--- src/rtl/encoder16_4_arb.sv ---
// ---------------------------------------------------------------------------
// encoder16_4_arb
//
// Request encoder / arbiter in front of the NICNAC16 control unit. Up to 16
// request lines are latched into a pending vector. One pending request at a
// time is presented as a 4-bit index with a valid/acknowledge handshake.
// Selection is either fixed priority (highest index wins) or round robin
// (scan starts at a rotating pointer that moves past the last acked grant).
//
// Parameters:
//   ROUND_ROBIN  0 = fixed priority, 1 = rotating priority
//
// Ports:
//   CLK   in   1   clock, all state changes on the rising edge
//   RST   in   1   asynchronous active-high reset
//   R     in  16   request lines, R[i] pairs with decoder output Di
//   E     in   1   enable: gates request capture and new grants
//   ACK   in   1   consumer acknowledge of the presented index
//   A     out  4   index of the granted request
//   V     out  1   A is valid and held stable
//   PEND  out 16   registered pending-request vector
// ---------------------------------------------------------------------------
module encoder16_4_arb #(
    parameter bit ROUND_ROBIN = 1'b0
) (
    input  logic        CLK,
    input  logic        RST,
    input  logic [15:0] R,
    input  logic        E,
    input  logic        ACK,
    output logic [3:0]  A,
    output logic        V,
    output logic [15:0] PEND
);

    typedef enum logic {
        S_IDLE = 1'b0,
        S_BUSY = 1'b1
    } state_t;

    state_t      r_state;
    state_t      w_state_next;
    logic [15:0] r_pend;
    logic [15:0] w_pend_next;
    logic [15:0] w_req;
    logic [15:0] w_clr;
    logic [3:0]  r_a;
    logic [3:0]  w_a_next;
    logic [3:0]  r_ptr;
    logic [3:0]  w_ptr_next;
    logic [3:0]  w_win;
    logic        r_v;
    logic        w_v_next;
    logic        w_any;

    // Highest set index; an empty vector yields 0 but is never used because
    // a grant is only issued when something is pending.
    function automatic logic [3:0] f_fixed_pick(input logic [15:0] p);
        logic [3:0] idx;
        idx = '0;
        for (int i = 0; i < 16; i++) begin
            if (p[i]) idx = 4'(i);
        end
        return idx;
    endfunction

    // Rotate the vector so the pointer position lands at bit 0, take the
    // lowest set bit of the rotated vector, then add the pointer back.
    // The 4-bit add gives the mod-16 wrap for free.
    function automatic logic [3:0] f_rr_pick(input logic [15:0] p,
                                             input logic [3:0]  ptr);
        logic [31:0] dbl;
        logic [15:0] rot;
        logic [3:0]  off;
        dbl = {p, p} >> ptr;
        rot = dbl[15:0];
        off = '0;
        for (int i = 15; i >= 0; i--) begin
            if (rot[i]) off = 4'(i);
        end
        return ptr + off;
    endfunction

    assign w_any = |r_pend;
    assign w_win = ROUND_ROBIN ? f_rr_pick(r_pend, r_ptr) : f_fixed_pick(r_pend);

    // Pending vector: clear the acked bit, then OR in new requests so that a
    // request on the acked line in the same cycle keeps it pending.
    always_comb begin
        w_clr = '0;
        if (r_state == S_BUSY && ACK) begin
            w_clr = 16'h0001 << r_a;
        end
        w_req       = R & {16{E}};
        w_pend_next = (r_pend & ~w_clr) | w_req;
    end

    // Grant FSM: IDLE selects from the registered pending vector, BUSY holds
    // the index until acknowledged. ACK in IDLE falls through untouched.
    always_comb begin
        w_state_next = r_state;
        w_a_next     = r_a;
        w_v_next     = r_v;
        w_ptr_next   = r_ptr;
        case (r_state)
            S_IDLE: begin
                if (E && w_any) begin
                    w_a_next     = w_win;
                    w_v_next     = 1'b1;
                    w_state_next = S_BUSY;
                end
            end
            S_BUSY: begin
                if (ACK) begin
                    w_v_next     = 1'b0;
                    w_state_next = S_IDLE;
                    if (ROUND_ROBIN) begin
                        w_ptr_next = r_a + 4'd1;
                    end
                end
            end
            default: begin
                w_v_next     = 1'b0;
                w_state_next = S_IDLE;
            end
        endcase
    end

    always_ff @(posedge CLK or posedge RST) begin
        if (RST) begin
            r_state <= S_IDLE;
            r_pend  <= '0;
            r_a     <= '0;
            r_v     <= 1'b0;
            r_ptr   <= '0;
        end else begin
            r_state <= w_state_next;
            r_pend  <= w_pend_next;
            r_a     <= w_a_next;
            r_v     <= w_v_next;
            r_ptr   <= w_ptr_next;
        end
    end

    assign A    = r_a;
    assign V    = r_v;
    assign PEND = r_pend;

endmodule

--- config.mk ---
export PLATFORM = asap7
export DESIGN_NAME = encoder16_4_arb
export DESIGN_NICKNAME = d
export VERILOG_FILES = /design/src/rtl/encoder16_4_arb.sv
export SDC_FILE = /design/constraint.sdc
export NUM_CORES = 1
export LEC_CHECK = 0
export ABC_CLOCK_PERIOD_IN_PS = 245
export BUFFER_PORTS_ARGS = -buffer_cell BUFx4_ASAP7_75t_R
export CAP_MARGIN = 20
export CORE_ASPECT_RATIO = 1.5
export CORE_MARGIN = 1
export CORE_UTILIZATION = 35
export CORNER = BC
export CTS_BUF_LIST = BUFx4_ASAP7_75t_R
export CTS_CLUSTER_DIAMETER = 8
export CTS_CLUSTER_SIZE = 24
export DETAILED_ROUTE_END_ITERATION = 6
export PLACE_DENSITY = 0.61
export SLEW_MARGIN = 20
export SYNTH_ARGS = -nofsm -noshare
export SYNTH_HDL_FRONTEND = slang
export SYNTH_SLANG_ARGS = --single-unit
--- constraint.sdc ---
# times in ps, capacitances in fF
create_clock -name CLK -period 245 [get_ports CLK]
set_input_delay 73.5 -clock CLK [delete_from_list [all_inputs] [get_ports CLK]]
set_output_delay 73.5 -clock CLK [all_outputs]
set_load 1 [all_outputs]
--- asap7_excerpts/config.mk ---
# Excerpt of asap7/config.mk
# A value set with ?= is a default, which the design's own settings replace.
export DONT_USE_CELLS          = *x1p*_ASAP7* *xp*_ASAP7*
export DONT_USE_CELLS          += SDF* ICG*
export IO_PLACER_H             ?= M4
export IO_PLACER_V             ?= M5
export PLACE_DENSITY ?= 0.60
export MIN_ROUTING_LAYER       ?= M2
export MIN_CLK_ROUTING_LAYER   ?= M4
export MAX_ROUTING_LAYER       ?= M7
--- asap7_excerpts/tech.lef ---
# Excerpt of asap7/lef/asap7_tech_1x_201209.lef
LAYER M1
  TYPE ROUTING ;
  DIRECTION VERTICAL ;
  PITCH 0.036 ;
  WIDTH 0.018 ;
END M1
LAYER M2
  TYPE ROUTING ;
  DIRECTION HORIZONTAL ;
  WIDTH 0.018 ;
  PITCH 0.045 0.036 ;
END M2
LAYER M3
  TYPE ROUTING ;
  DIRECTION VERTICAL ;
  PITCH 0.036 ;
  WIDTH 0.018 ;
END M3
LAYER M4
  TYPE ROUTING ;
  DIRECTION HORIZONTAL ;
  PITCH 0.048 ;
  WIDTH 0.024 ;
END M4
LAYER M5
  TYPE ROUTING ;
  DIRECTION VERTICAL ;
  PITCH 0.048 ;
  WIDTH 0.024 ;
END M5
LAYER M6
  TYPE ROUTING ;
  DIRECTION HORIZONTAL ;
  PITCH 0.064 ;
  WIDTH 0.032 ;
END M6
LAYER M7
  TYPE ROUTING ;
  DIRECTION VERTICAL ;
  PITCH 0.064 ;
  WIDTH 0.032 ;
  TYPE ROUTING ;
  DIRECTION VERTICAL ;
END M7
# Excerpt of asap7/lef/asap7sc7p5t_28_R_1x_220121a.lef
SITE asap7sc7p5t
  CLASS CORE ;
  SIZE 0.054 BY 0.270 ;
END asap7sc7p5t
--- asap7_excerpts/setRC.tcl ---
# Excerpt of asap7/setRC.tcl
# kohm/um and fF/um, for estimates until the routed wires are extracted.
set_layer_rc -layer M2 -resistance 4.62311E-02 -capacitance 1.84542E-01
set_layer_rc -layer M3 -resistance 3.63251E-02 -capacitance 1.53955E-01
set_layer_rc -layer M4 -resistance 2.03083E-02 -capacitance 1.89434E-01
set_layer_rc -layer M5 -resistance 1.93005E-02 -capacitance 1.71593E-01
set_layer_rc -layer M6 -resistance 1.18619E-02 -capacitance 1.76146E-01
set_layer_rc -layer M7 -resistance 1.25311E-02 -capacitance 1.47030E-01
set_wire_rc -signal -resistance 3.23151E-02 -capacitance 1.73323E-01
set_wire_rc -clock -resistance 5.13971E-02 -capacitance 1.44549E-01
--- asap7_excerpts/cells.lib ---
/* Parts of the Liberty data used for synthesis and timing (excerpt, values as in the source). It
   holds, for a selection of cell families, the type with the most total area after synthesis of run
   1. It also covers part of the worst setup path after layout of run 1. Delay tables are given for
   some arcs of that path, cut to the rows and columns near its slews and loads. The other tables
   are samples, cut to their first index points. Units and nominal conditions, the same in each
   file, are given once. Everything else is left out. */
/* asap7/lib/NLDM/asap7sc7p5t_AO_RVT_FF_nldm_211120.lib.gz */
library (asap7sc7p5t_AO_RVT_FF_nldm_211120) {
  delay_model : table_lookup;
  capacitive_load_unit (1,ff);
  leakage_power_unit : "1pW";
  time_unit : "1ps";
  voltage_unit : "1V";
  input_threshold_pct_fall : 50;
  input_threshold_pct_rise : 50;
  nom_temperature : 0;
  nom_voltage : 0.77;
  output_threshold_pct_fall : 50;
  output_threshold_pct_rise : 50;
  slew_lower_threshold_pct_fall : 10;
  slew_lower_threshold_pct_rise : 10;
  slew_upper_threshold_pct_fall : 90;
  slew_upper_threshold_pct_rise : 90;
  operating_conditions (PVT_0P77V_0C) {
    process : 1;
    temperature : 0;
    voltage : 0.77;
  }
  power_lut_template (power_template_7x7_x1) {
    variable_1 : input_transition_time;
    variable_2 : total_output_net_capacitance;
  }
  cell (AOI21x1_ASAP7_75t_R) {
    area : 0.11664;
    leakage_power () {
      value : 80.7926;
    }
    pin (Y) {
      direction : output;
      function : "(!A1 * !B) + (!A2 * !B)";
      max_capacitance : 23.04;
      internal_power () {
        related_pin : "B";
        when : "(!A1 * !A2)";
        rise_power (power_template_7x7_x1) {
          index_1 ("5, 10");
          index_2 ("0.36, 0.72, 1.44");
          values ( \
            "0.3248, 0.329582, 0.334552", \
            "0.319334, 0.321987, 0.326667" \
          );
        }
      }
    }
    pin (A1) {
      direction : input;
      capacitance : 1.23979;
    }
    pin (A2) {
      direction : input;
      capacitance : 1.08977;
    }
    pin (B) {
      direction : input;
      capacitance : 1.24162;
    }
  }
}
/* asap7/lib/NLDM/asap7sc7p5t_INVBUF_RVT_FF_nldm_220122.lib.gz */
library (asap7sc7p5t_INVBUF_RVT_FF_nldm_211120) {
  lu_table_template (delay_template_7x7_x1) {
    variable_1 : input_net_transition;
    variable_2 : total_output_net_capacitance;
  }
  cell (BUFx4_ASAP7_75t_R) {
    area : 0.10206;
    pin (Y) {
      direction : output;
      function : "A";
      max_capacitance : 184.32;
      timing () {
        related_pin : "A";
        timing_sense : positive_unate;
        timing_type : combinational;
        cell_rise (delay_template_7x7_x1) {
          index_1 ("5, 10, 20, 40");
          index_2 ("2.88, 5.76");
          values ( \
            "17.9418, 20.6091", \
            "19.4929, 22.2241", \
            "22.6094, 25.2545", \
            "27.7883, 30.476" \
          );
        }
      }
    }
    pin (A) {
      direction : input;
      capacitance : 0.581966;
    }
  }
  cell (INVx1_ASAP7_75t_R) {
    area : 0.04374;
    leakage_power () {
      value : 32.6162;
    }
    pin (Y) {
      direction : output;
      function : "!A";
      max_capacitance : 46.08;
      timing () {
        related_pin : "A";
        timing_sense : negative_unate;
        timing_type : combinational;
        cell_rise (delay_template_7x7_x1) {
          index_1 ("40, 80");
          index_2 ("0.72, 1.44, 2.88");
          values ( \
            "11.5826, 15.3862, 21.4407", \
            "15.5679, 20.7902, 28.861" \
          );
        }
      }
    }
    pin (A) {
      direction : input;
      capacitance : 0.683716;
    }
  }
}
/* asap7/lib/NLDM/asap7sc7p5t_SEQ_RVT_FF_nldm_220123.lib */
library (asap7sc7p5t_SEQ_RVT_FF_nldm_220123) {
  lu_table_template (delay_template_7x7) {
    variable_1 : input_net_transition;
    variable_2 : total_output_net_capacitance;
  }
  power_lut_template (passive_power_template_7x1) {
    variable_1 : input_transition_time;
  }
  cell (DFFASRHQNx1_ASAP7_75t_R) {
    area : 0.37908;
    leakage_power () {
      value : 190.671;
    }
    pin (QN) {
      direction : output;
      function : "IQN";
      max_capacitance : 46.08;
      timing () {
        related_pin : "CLK";
        timing_sense : non_unate;
        timing_type : rising_edge;
        cell_fall (delay_template_7x7) {
          index_1 ("10, 20");
          index_2 ("1.44, 2.88, 5.76");
          values ( \
            "41.9779, 48.2945, 57.9249", \
            "44.7739, 51.0991, 60.73" \
          );
        }
      }
    }
    pin (CLK) {
      direction : input;
      capacitance : 0.503152;
      internal_power () {
        when : "(!D * !RESETN * !SETN * !QN)";
        rise_power (passive_power_template_7x1) {
          index_1 ("5, 10");
          values ( \
            "0.3345, 0.32966" \
          );
        }
      }
    }
    pin (D) {
      direction : input;
      capacitance : 0.623429;
    }
    pin (RESETN) {
      direction : input;
      capacitance : 0.802909;
    }
    pin (SETN) {
      direction : input;
      capacitance : 1.16446;
    }
    ff (IQN,IQNN) {
      clear : "!SETN";
      clocked_on : "CLK";
      next_state : "!D";
      preset : "!RESETN";
    }
  }
}
After elaboration in Yosys (flattened, before gate mapping)
Cells that the tools add are included.
- equal/unequal tests: 2
- shifts and indexed selects: 1
- mux-type cells: 22
- bitwise logic cells: 5
- reductions and logical operators: 5
- operators with widths (cell ; number):
    4-bit two-way mux ; 14
    16-bit AND ; 2
    16-bit two-way mux ; 1
    16-bit NOT ; 1
    16-bit OR ; 1
    16-bit OR reduction ; 1
    1-bit by 4-bit << shifter with 16-bit output, first input constant ; 1
    1-bit two-way mux ; 5
    2-bit inequality test, second input constant ; 2
    1-bit one-hot mux with 2 select lines ; 2
    2-bit AND reduction ; 2
    1-bit logical AND ; 2
    1-bit NOT ; 1
- register bits: 22
- input bits: 20
- output and inout port bits: 21
- word-level logic and storage cells: 39

Logic depth before layout (Yosys ltp)
Gate-level depths: netlist of run 1.
- depth in word-level cells: 15
- depth in mapped cells: 6
- gate-level depth less buffers: 5

Worst setup path before layout of run 1
Ideal clock, no wire load.
- path kind: reg-to-reg
- from: register r_pend[6], in the netlist PEND[6]
- to: register r_a[0], in the netlist A[0]
- library setup time: 14.8 ps
- arrival time: 165.8 ps
- required time: 230.2 ps
- slack: 64.4 ps
- stages on the path, launching flop included: 7
- buffers on the path: 1
- clock period less this slack: 180.6 ps
- path through: DFFASRHQNx1 > AND4x2 > AND4x1 > OR3x2 > BUFx6f > OR3x1 > OA211x2
- cells in the longest elaborated chain, start to end: 10
- elaborated cells on any way between the ends: 13
- classes of those cells: mux: 10; reduce/logical: 3
- RTL lines (item ; RTL line ; text):
    start, declared ; 43 ; logic [15:0] r_pend;
    start signal, assigned ; 138 ; r_pend <= w_pend_next;
    4-bit two-way mux (10 in a row) ; 62 ; if (p[i]) idx = 4'(i);
    end signal, assigned ; 139 ; r_a <= w_a_next;
    end, declared ; 47 ; logic [3:0] r_a;
Parallel ways exist; a longest one is shown, timed or not.
A chain may end at the register's enable or synchronous reset.

Worst setup path in the final report of run 1
- from: register r_pend[11], in the netlist PEND[11]
- to: output PEND[11]
- RTL lines (item ; RTL line ; text):
    end, declared ; 33 ; output logic [15:0] PEND
No word-level cell between the ends.

Cells and area after synthesis of run 1, for the excerpt's cell types
- cells by type (cell type ; number ; total area (um2)):
    DFFASRHQNx1 ; 22 ; 8.340
    AOI21x1 ; 16 ; 1.866
    INVx1 ; 25 ; 1.094
    other types (17) ; 60 ; 5.759
    total ; 123 ; 17.059

Cell delays on the worst setup path of the routed design of run 1
With extracted wires. A load is pins plus wire; the timer also models wire resistance, so a delay can differ from the table's value at that load.
- path kind: reg-to-output
- clock arrival at the launching flip-flop: 38.4 ps
- arc by arc (cell type ; pins ; edge in and out ; input wire delay (ps) ; slew at the input (ps) ; fanout ; load capacitance (fF) ; arc delay (ps) ; output arrival (ps)):
    DFFASRHQNx1 ; CLK -> QN ; rise -> fall ; 0.0 ; 16.9 ; 5 ; 5.52 ; 58.7 ; 97.0
    INVx1 ; A -> Y ; fall -> rise ; 0.7 ; 40.9 ; 2 ; 1.39 ; 15.2 ; 113.0
    BUFx4 ; A -> Y ; rise -> rise ; 0.1 ; 18.4 ; 1 ; 1.17 ; 20.5 ; 133.5
- arrival time: 133.7 ps
- required time: 171.5 ps
- slack: 37.8 ps

==> impl_metrics.tcl, run 1 <==
set metrics [dict create \
    hold_slack_ps 38.16 \
    cpMaxStageDelayCell "DFFASRHQNx1" \
    num_vias 1362 \
    required_ps 172 \
    h-tree-depth 1 \
    wire_per_inst_um 1.548 \
    min_period_ps 207.2 \
    m3_length_um 208 \
    gp_congestion 0.5030 \
    hold_violations 0 \
    crit_fanout 5 \
    cts_setup_buffers 0 \
    first_pass_iters 2 \
    cp.arrival_ps 134 \
    seqPwrFrac_pct 48.4 \
    netlist_instances 123 \
    synth_area_leaders "DFFASRHQNx1 (49%), AOI21x1 (11%), AO21x1 (9.2%)" \
    final_nets 208 \
    cts_made_buffers 3 \
    die_x_um 7.700 \
    start_kind "flop" \
    cts_root_buffer "BUFx4" \
    cts_tree "built" \
    drt_wl_total_um 384 \
    slew_headroom_pct 58.66 \
    clk-insertion-delay-late_ps 39 \
    combPwrFrac_pct 28.6 \
    synthFlopType "DFFASRHQNx1" \
    synth.distinct_cells 20 \
    crit_type "reg -> out" \
    io_buffers 40 \
    postRouteAntennaNets 0 \
    area_growth_pct 40.94 \
    rsz0062_at_grt "false" \
    switching_share_pct 31.99 \
    pin_count 41 \
    hp-class "reg -> reg" \
    cts_resized 0 \
    grt_pass1_vias 1343 \
    drc 0 \
    num_antenna_cells 0 \
    ys_ff_latch 22 \
    avgSynthCellArea_um2 0.1387 \
    intPower_w 0.0002055 \
    maxCapViolCount 0 \
    synth_warnings 1 \
    power_frac_clock_pct 23.0 \
    setup_viol 0 \
    fin_tns_setup_ps 0 \
    drv_slew 0 \
    power_density_mw_per_mm2 12570 \
    yosysSeqAreaShare_pct 48.89 \
    grt_max_degree 23 \
    synth_top_area_share_pct 48.89 \
    wl_m4_um 21 \
    yosysTopAreaCell "DFFASRHQNx1" \
    ir_drop_uv 7840 \
    tightest_slew_ps 132.3 \
    power.leakage_nw 15.65 \
    fmaxAchievable_mhz 4827 \
    rows 31 \
    cts.clk_slew.worst_paths_ps 17 \
    m2_length_um 131 \
    critPathMaxStageDelay_ps 59 \
    die_h_um 10.55 \
    critPathBufInv 2 \
    grt_pass1_wl_um 627 \
    cp_cell_sequence "INVx1 -> BUFx4" \
    grt.total_usage_pct 6.131 \
    syn-cell-area_um2 17.06 \
    drt_iter0_drc 16 \
    p_sw_w 0.00009668 \
    drive_gt1_share_pct 32.80 \
    finalCritPeriodShare_pct 84.55 \
    via_per_inst 5.492 \
    cp_num_cells 2 \
    status "finished clean" \
    core-area_um2 47.46 \
    clock_skew_ps 1.789 \
    path_delay_family "flip-flops" \
    place_hpwl_um 320.7 \
    overflow 0 \
    r2r_cells 5 \
    start_util_pct 35.95 \
    synthArstFlopShare_pct 100.0 \
    clockBufferDepth 2 \
    whs_path_depth 1 \
    worstSetupEndpointType "output pin" \
    die_area_um2 81.24 \
    postCtsHoldBufs 0 \
    cts.sinks 22 \
    final_util_pct 50.66 \
]
-- cells in the final DEF (no fill, tap or decap) --
cell         count
OR3x1            2
OA21x2           3
TIEHIx1         22
AO21x1          18
OR3x2            1
AOI21x1         16
OA211x2          5
AO221x1          1
AND4x2           3
AND3x1           5
OR3x4            1
INVx1           25
NAND2x1          8
BUFx4           43
DFFASRHQNx1     22
AND4x1           2
OAI21x1          3
BUFx3            1
NOR2x1           1
AND2x2           4
-- stage by stage --
stage	power [W]	cell area, um^2	cells	worst slack (ps)
3_3_place_gp	0.0002365	23.74	245	40.60
2_1_floorplan	0.0002018	17.98	144	64.40
3_5_place_dp	0.0002368	23.74	245	40.25
4_1_cts	0.0003043	24.04	248	37.71
6_report	0.0003022	24.04	248	37.85
5_1_grt	0.0003115	24.04	248	34.07
-- power groups by stage --
| stage | clock (W) | combinational (W) | sequential [W] |
|---|---|---|---|
| final | 0.0000695 | 0.0000863 | 0.000146 |
| after global placement | 0 | 0.0000867 | 0.000150 |
| after CTS | 0.0000709 | 0.0000870 | 0.000146 |
| after detailed placement | 0 | 0.0000869 | 0.000150 |
| after floorplan | 0 | 0.0000541 | 0.000148 |
| after global routing | 0.0000738 | 0.0000905 | 0.000147 |
-- worst register-to-register path, stage by stage, from the launching register on --
cell and delay, ps:
DFFASRHQNx1 59, AND4x2 27, AND4x1 13, OR3x2 32, OR3x4 35, OA211x2 26
-- synthesized netlist by cell type (2+ instances only) --
library cell	count
OR3x1	2
OAI21x1	3
OA211x2	5
AND4x2	3
AND3x1	5
DFFASRHQNx1	22
AOI21x1	16
NAND2x1	8
AND2x2	4
INVx1	25
AND4x1	2
OA21x2	3
AO21x1	18
-- cells by family after synthesis --
| family | share of synthesized area, % |
|---|---|
| other | 0.2564 |
| DFF | 48.89 |
| buffers and inverters | 7.692 |
| and+or+nand+nor | 14.87 |
| AOI/OAI and AO/OA | 28.29 |
-- registers in the layout, summed over array words and instances, names as in the netlist --
signal   cells
PEND        16
A            4
V            1
r_state      1
-- layer usage --
metal	GRT usage, %	share of wire (%)
M4	1.692	5.5
M2	12.02	34
M7	0	0
M3	13.17	54
M6	0	0
M5	2.755	5.7
-- cell type report --
type / instances / area (um^2)
tie: 22 / 0.9623
fill: 276 / 23.42
tap: 62 / 1.808
timing repair buffer: 41 / 4.170
sequential: 22 / 8.340
multi-input combinational: 73 / 7.363
inverter: 25 / 1.094
clock buffer: 3 / 0.3062
-- worst paths after layout --
kind / to / start / slack, ps
worst min-delay path: V$_DFFE_PP0P_ / V$_DFFE_PP0P_ / 38
worst max register to register: A[0]$_DFFE_PP0P_ / PEND[11]$_DFF_PP0_ / 51
min in group asynchronous: PEND[14]$_DFF_PP0_ / RST / 70
worst max-delay path: PEND[11] / PEND[11]$_DFF_PP0_ / 38
worst min register to register: V$_DFFE_PP0P_ / V$_DFFE_PP0P_ / 38
max in group asynchronous: PEND[9]$_DFF_PP0_ / RST / 154
Note: power is estimated with default switching activity, not from simulation.
==> inputs of run 2 (changes only) <==
--- a/config.mk
+++ b/config.mk
@@ -5,7 +5,7 @@
 export SDC_FILE = /design/constraint.sdc
 export NUM_CORES = 1
 export LEC_CHECK = 0
-export ABC_CLOCK_PERIOD_IN_PS = 245
+export ABC_CLOCK_PERIOD_IN_PS = 200
 export BUFFER_PORTS_ARGS = -buffer_cell BUFx4_ASAP7_75t_R
 export CAP_MARGIN = 20
 export CORE_ASPECT_RATIO = 1.5
==> constraint.sdc (replaced) <==
# times in ps, capacitances in fF
create_clock -name CLK -period 200 [get_ports CLK]
set_input_delay 60 -clock CLK [delete_from_list [all_inputs] [get_ports CLK]]
set_output_delay 60 -clock CLK [all_outputs]
set_load 1 [all_outputs]
==> impl_metrics.tcl, run 2 (synthesis gave the netlist of run 1 again) <==
set metrics [dict create \
    cts_resized 0 \
    critPathBufInv 3 \
    required_ps 140 \
    cpMaxStageDelayCell "DFFASRHQNx1" \
    worstSetupEndpointType "output pin" \
    clock_skew_ps 2.486 \
    cts_made_buffers 3 \
    cp_cell_sequence "BUFx3 -> INVx1 -> BUFx4" \
    largest_reg_flops 16 \
    first_pass_iters 3 \
    area_growth_pct 46.92 \
    cts_tree "built" \
    die_h_um 10.55 \
    start_util_pct 35.95 \
    hold_slack_ps 28.74 \
    drive_gt1_share_pct 36.87 \
    maxCapViolCount 0 \
    grt.total_usage_pct 6.315 \
    final_area_um2 25.06 \
    fmaxAchievable_mhz 5175 \
    overflow 0 \
    grt_pass1_vias 1414 \
    place_hpwl_um 351.5 \
    post-place-ws_ps 13.43 \
    power.leakage_nw 16.72 \
    fin_tns_setup_ps 0 \
    wire_per_inst_um 1.550 \
    final_cell_mix "BUFx4 (43), INVx1 (25), DFFASRHQNx1 (22), TIEHIx1 (22), AO21x1 (18)" \
    path_delay_family "buffers and inverters" \
    place_area_um2 24.70 \
    die_x_um 7.700 \
    setup_viol 0 \
    postCtsHoldBufs 0 \
    h-tree-depth 1 \
    cts_setup_buffers 0 \
    tightest_slew_ps 67.74 \
    hold_violations 0 \
    core-area_um2 47.46 \
    cp.arrival_ps 133 \
    status "finished clean" \
    cts.clk_slew.worst_paths_ps 19 \
    setup_ws_ps 6.759 \
    final_nets 219 \
    power_density_mw_per_mm2 15160 \
    grt_max_degree 17 \
    grt_pass1_wl_um 644 \
    io_buffers 40 \
    ir_drop_uv 7346 \
    gr-usage-m4_pct 1.846 \
    grtUsagem2_pct 11.80 \
    grt_most_used_layer "M3" \
    rows 31 \
    drt_wl_total_um 403 \
    grt_util_m3_pct 14.26 \
    postRouteAntennaNets 0 \
    die_area_um2 81.24 \
    drc 0 \
    gp_congestion 0.5013 \
    worst-r2r-setup-slack_ps 11 \
    crit_type "reg -> out" \
    start_kind "flop" \
    critPathMaxStageDelay_ps 46 \
    drv_slew 0 \
    num_antenna_cells 0 \
    clockBufferDepth 2 \
    crit_fanout 4 \
    hp-class "in -> reg" \
    clk-insertion-delay-late_ps 40 \
    rsz0062_at_grt "false" \
    final_util_pct 52.81 \
    via_per_inst 5.296 \
    drt_iter0_drc 15 \
    layout_commonest_cell "BUFx4" \
    finalCritPeriodShare_pct 96.62 \
    cts.sinks 22 \
    slew_headroom_pct 78.83 \
    num_vias 1377 \
    min_period_ps 193.2 \
    cts_root_buffer "BUFx4" \
    pin_count 41 \
]
-- run 2: cell types whose count changed in the layout (fill, tap and decap cells not counted), sizes merged --
cell  change
BUF      +11
INV       +1
-- run 2: worst paths after layout --
| check | from | endpoint | cells past startpoint |
|---|---|---|---|
| min | ACK | r_state$_DFF_PP0_ | 2 |
| max reg2reg | PEND[9]$_DFF_PP0_ | A[0]$_DFFE_PP0P_ | 6 |
| min in group asynchronous | RST | r_state$_DFF_PP0_ | 2 |
| max | PEND[11]$_DFF_PP0_ | PEND[11] | 3 |
| max in group asynchronous | RST | PEND[6]$_DFF_PP0_ | 3 |
| min reg2reg | V$_DFFE_PP0P_ | V$_DFFE_PP0P_ | 1 |
-- run 2: where the power goes --
part | switching [W] | total (W) | leakage (nW) | internal, W
clock network | 0.0000522 | 0.0000901 | 0.261 | 0.0000379
logic | 0.0000574 | 0.000114 | 13.6 | 0.0000568
registers | 0.0000131 | 0.000176 | 2.84 | 0.000163
-- run 2: final cells by class --
class                           instances  area, um^2
Fill cell                             271       22.39
Sequential cell                        22       8.340
Multi-Input combinational cell         73       7.363
Timing Repair Buffer                   52       5.132
Tap cell                               62       1.808
Inverter                               25       1.094
Tie cell                               22      0.9623
Clock buffer                            3      0.3062
Clock inverter                          1     0.05832
-- run 2: layer usage --
layer,part of all wire (%),routed length (um)
M2,33,131
M3,57,228
M4,6.0,24
M5,4.5,18
M6,0,0
M7,0,0
-- run 2: stage by stage --
| step | instances | total power (W) |
|---|---|---|
| after global routing | 260 | 0.0003927 |
| after CTS | 260 | 0.0003836 |
| after global placement | 256 | 0.0002952 |
| final | 260 | 0.0003800 |
| after detailed placement | 256 | 0.0002959 |
| after floorplan | 144 | 0.0002472 |
==> inputs of run 3 (changes only) <==
--- a/config.mk
+++ b/config.mk
@@ -5,7 +5,7 @@
 export SDC_FILE = /design/constraint.sdc
 export NUM_CORES = 1
 export LEC_CHECK = 0
-export ABC_CLOCK_PERIOD_IN_PS = 200
+export ABC_CLOCK_PERIOD_IN_PS = 190
 export BUFFER_PORTS_ARGS = -buffer_cell BUFx4_ASAP7_75t_R
 export CAP_MARGIN = 20
 export CORE_ASPECT_RATIO = 1.5
==> constraint.sdc (replaced) <==
# times in ps, capacitances in fF
create_clock -name CLK -period 190 [get_ports CLK]
set_input_delay 57 -clock CLK [delete_from_list [all_inputs] [get_ports CLK]]
set_output_delay 57 -clock CLK [all_outputs]
set_load 1 [all_outputs]
==> impl_metrics.tcl, run 3 (synthesis gave the netlist of run 1 again) <==
set metrics [dict create \
    p_sw_w 0.0001350 \
    grt_max_degree 23 \
    intPower_w 0.0002842 \
    h-tree-depth 1 \
    post-place-ws_ps 8.582 \
    whs_path_depth 2 \
    hold_violations 0 \
    rsz0062_at_grt "false" \
    finalCritPeriodShare_pct 98.29 \
    cts_root_buffer "BUFx4" \
    required_ps 133 \
    gp_congestion 0.4972 \
    area_growth_pct 54.78 \
    start_kind "flop" \
    first_pass_iters 2 \
    core-area_um2 47.46 \
    cp.arrival_ps 130 \
    r2r_cells 6 \
    rows 31 \
    power.leakage_nw 18.20 \
    grt_pass1_wl_um 667 \
    power_frac_clock_pct 23.1 \
    cts_made_buffers 3 \
    hp-class "in -> reg" \
    power_density_mw_per_mm2 15870 \
    die_area_um2 81.24 \
    crit_type "reg -> out" \
    place_hpwl_um 339.7 \
    worstSetupEndpointType "output pin" \
    reg2reg_to "A[1]$_DFFE_PP0P_" \
    worst-r2r-setup-slack_ps 6 \
    cts.sinks 22 \
    via_per_inst 5.280 \
    clockBufferDepth 2 \
    num_antenna_cells 0 \
    layout_commonest_cell "BUFx4" \
    postRouteAntennaNets 0 \
    cts.clk_slew.worst_paths_ps 19 \
    clk-insertion-delay-late_ps 40 \
    tightest_slew_ps 52.35 \
    io_buffers 40 \
    final_nets 234 \
    maxCapViolCount 0 \
    pin_count 41 \
    drv_slew 0 \
    switching_share_pct 32.20 \
    die_h_um 10.55 \
    ir_drop_uv 6801 \
    r2r-start "PEND[10]$_DFF_PP0_" \
    die_x_um 7.700 \
    largest_reg_flops 16 \
    slew_headroom_pct 83.64 \
    final_cell_mix "BUFx4 (43), BUFx3 (27), INVx1 (23), DFFASRHQNx1 (22), TIEHIx1 (22)" \
    fin_tns_setup_ps 0 \
    wire_per_inst_um 1.502 \
    hold_end "r_state$_DFF_PP0_" \
    combPwrFrac_pct 34.0 \
    grt_pass1_vias 1421 \
    min_from "ACK" \
    clock_skew_ps 2.210 \
    fmaxAchievable_mhz 5355 \
    drive_gt1_share_pct 42.25 \
    grt.total_usage_pct 6.420 \
    status "finished clean" \
    seqPwrFrac_pct 42.9 \
    setup_ws_ps 3.244 \
    overflow 0 \
    drt_wl_total_um 413 \
    drt_iter0_drc 21 \
    crit_fanout 3 \
    cts_tree "built" \
    setup_viol 0 \
    num_vias 1452 \
    start_util_pct 35.95 \
    min_period_ps 186.8 \
    drc 0 \
]
run 3: changes by cell type in the layout (fill, tap and decap cells not counted):
cell | previous run | this run
BUFx3 | 12 | 27
INVx1 | 25 | 23
INVx2 | 1 | 3
run 3: final cells by class:
class / count / area (um^2)
flip-flops and latches: 22 / 8.340
multi-input cells: 73 / 7.363
repair buffers: 67 / 6.444
well taps: 62 / 1.808
fillers: 296 / 21.05
tie cells: 22 / 0.9623
clock inverters: 1 / 0.05832
clock buffers: 3 / 0.3062
inverters: 25 / 1.123
run 3: repair_timing:
item	4_1_cts	5_1_grt
hold buffers	0	0
hold endpoints to repair	0	0
resized for setup	1	1
setup endpoints to repair	1	9
setup buffers	1	12
gates cloned	0	0
run 3: per-stage QoR:
stage / power, W / util, % / cells / hold WS, ps / cell area, um^2
detailed placement: 0.0003164 / 52.78 / 260 / 38.69 / 25.05
global route: 0.0004308 / 55.64 / 275 / 25.29 / 26.40
finish: 0.0004192 / 55.64 / 275 / 25.28 / 26.40
CTS: 0.0004130 / 53.76 / 265 / 25.56 / 25.52
global placement: 0.0003157 / 52.78 / 260 / 38.07 / 25.05
floorplan: 0.0002602 / - / 144 / 36.93 / 17.98
run 3: power groups by stage:
stage	clock network (W)	registers [W]	logic, W
floorplan	0	0.000190	0.0000698
global placement	0	0.000188	0.000127
detailed placement	0	0.000189	0.000128
CTS	0.0000970	0.000184	0.000132
global route	0.000101	0.000181	0.000149
finish	0.0000967	0.000180	0.000143
run 3: worst max-delay path: stages, from the launching register on:
cell and delay, ps:
DFFASRHQNx1 45, BUFx3 19, INVx1 8, BUFx4 18
run 3: routing by layer:
| metal | part of all wire [%] | GRT usage [%] | wire [um] |
|---|---|---|---|
| M2 | 33 | 12.64 | 135 |
| M5 | 3.9 | 2.245 | 16 |
| M3 | 55 | 14.00 | 227 |
| M6 | 0 | 0 | 0 |
| M7 | 0 | 0 | 0 |
| M4 | 8.0 | 2.051 | 33 |
run 3: worst max path at each step:
stage | startpoint | end | depth (start not counted)
6_report | PEND[14]$_DFF_PP0_ | PEND[14] | 3
5_1_grt | PEND[14]$_DFF_PP0_ | PEND[14] | 3
4_1_cts | A[3]$_DFFE_PP0P_ | A[3] | 2
3_5_place_dp | PEND[10]$_DFF_PP0_ | A[1]$_DFFE_PP0P_ | 6
3_3_place_gp | PEND[10]$_DFF_PP0_ | A[1]$_DFFE_PP0P_ | 6
2_1_floorplan | PEND[6]$_DFF_PP0_ | A[0]$_DFFE_PP0P_ | 6
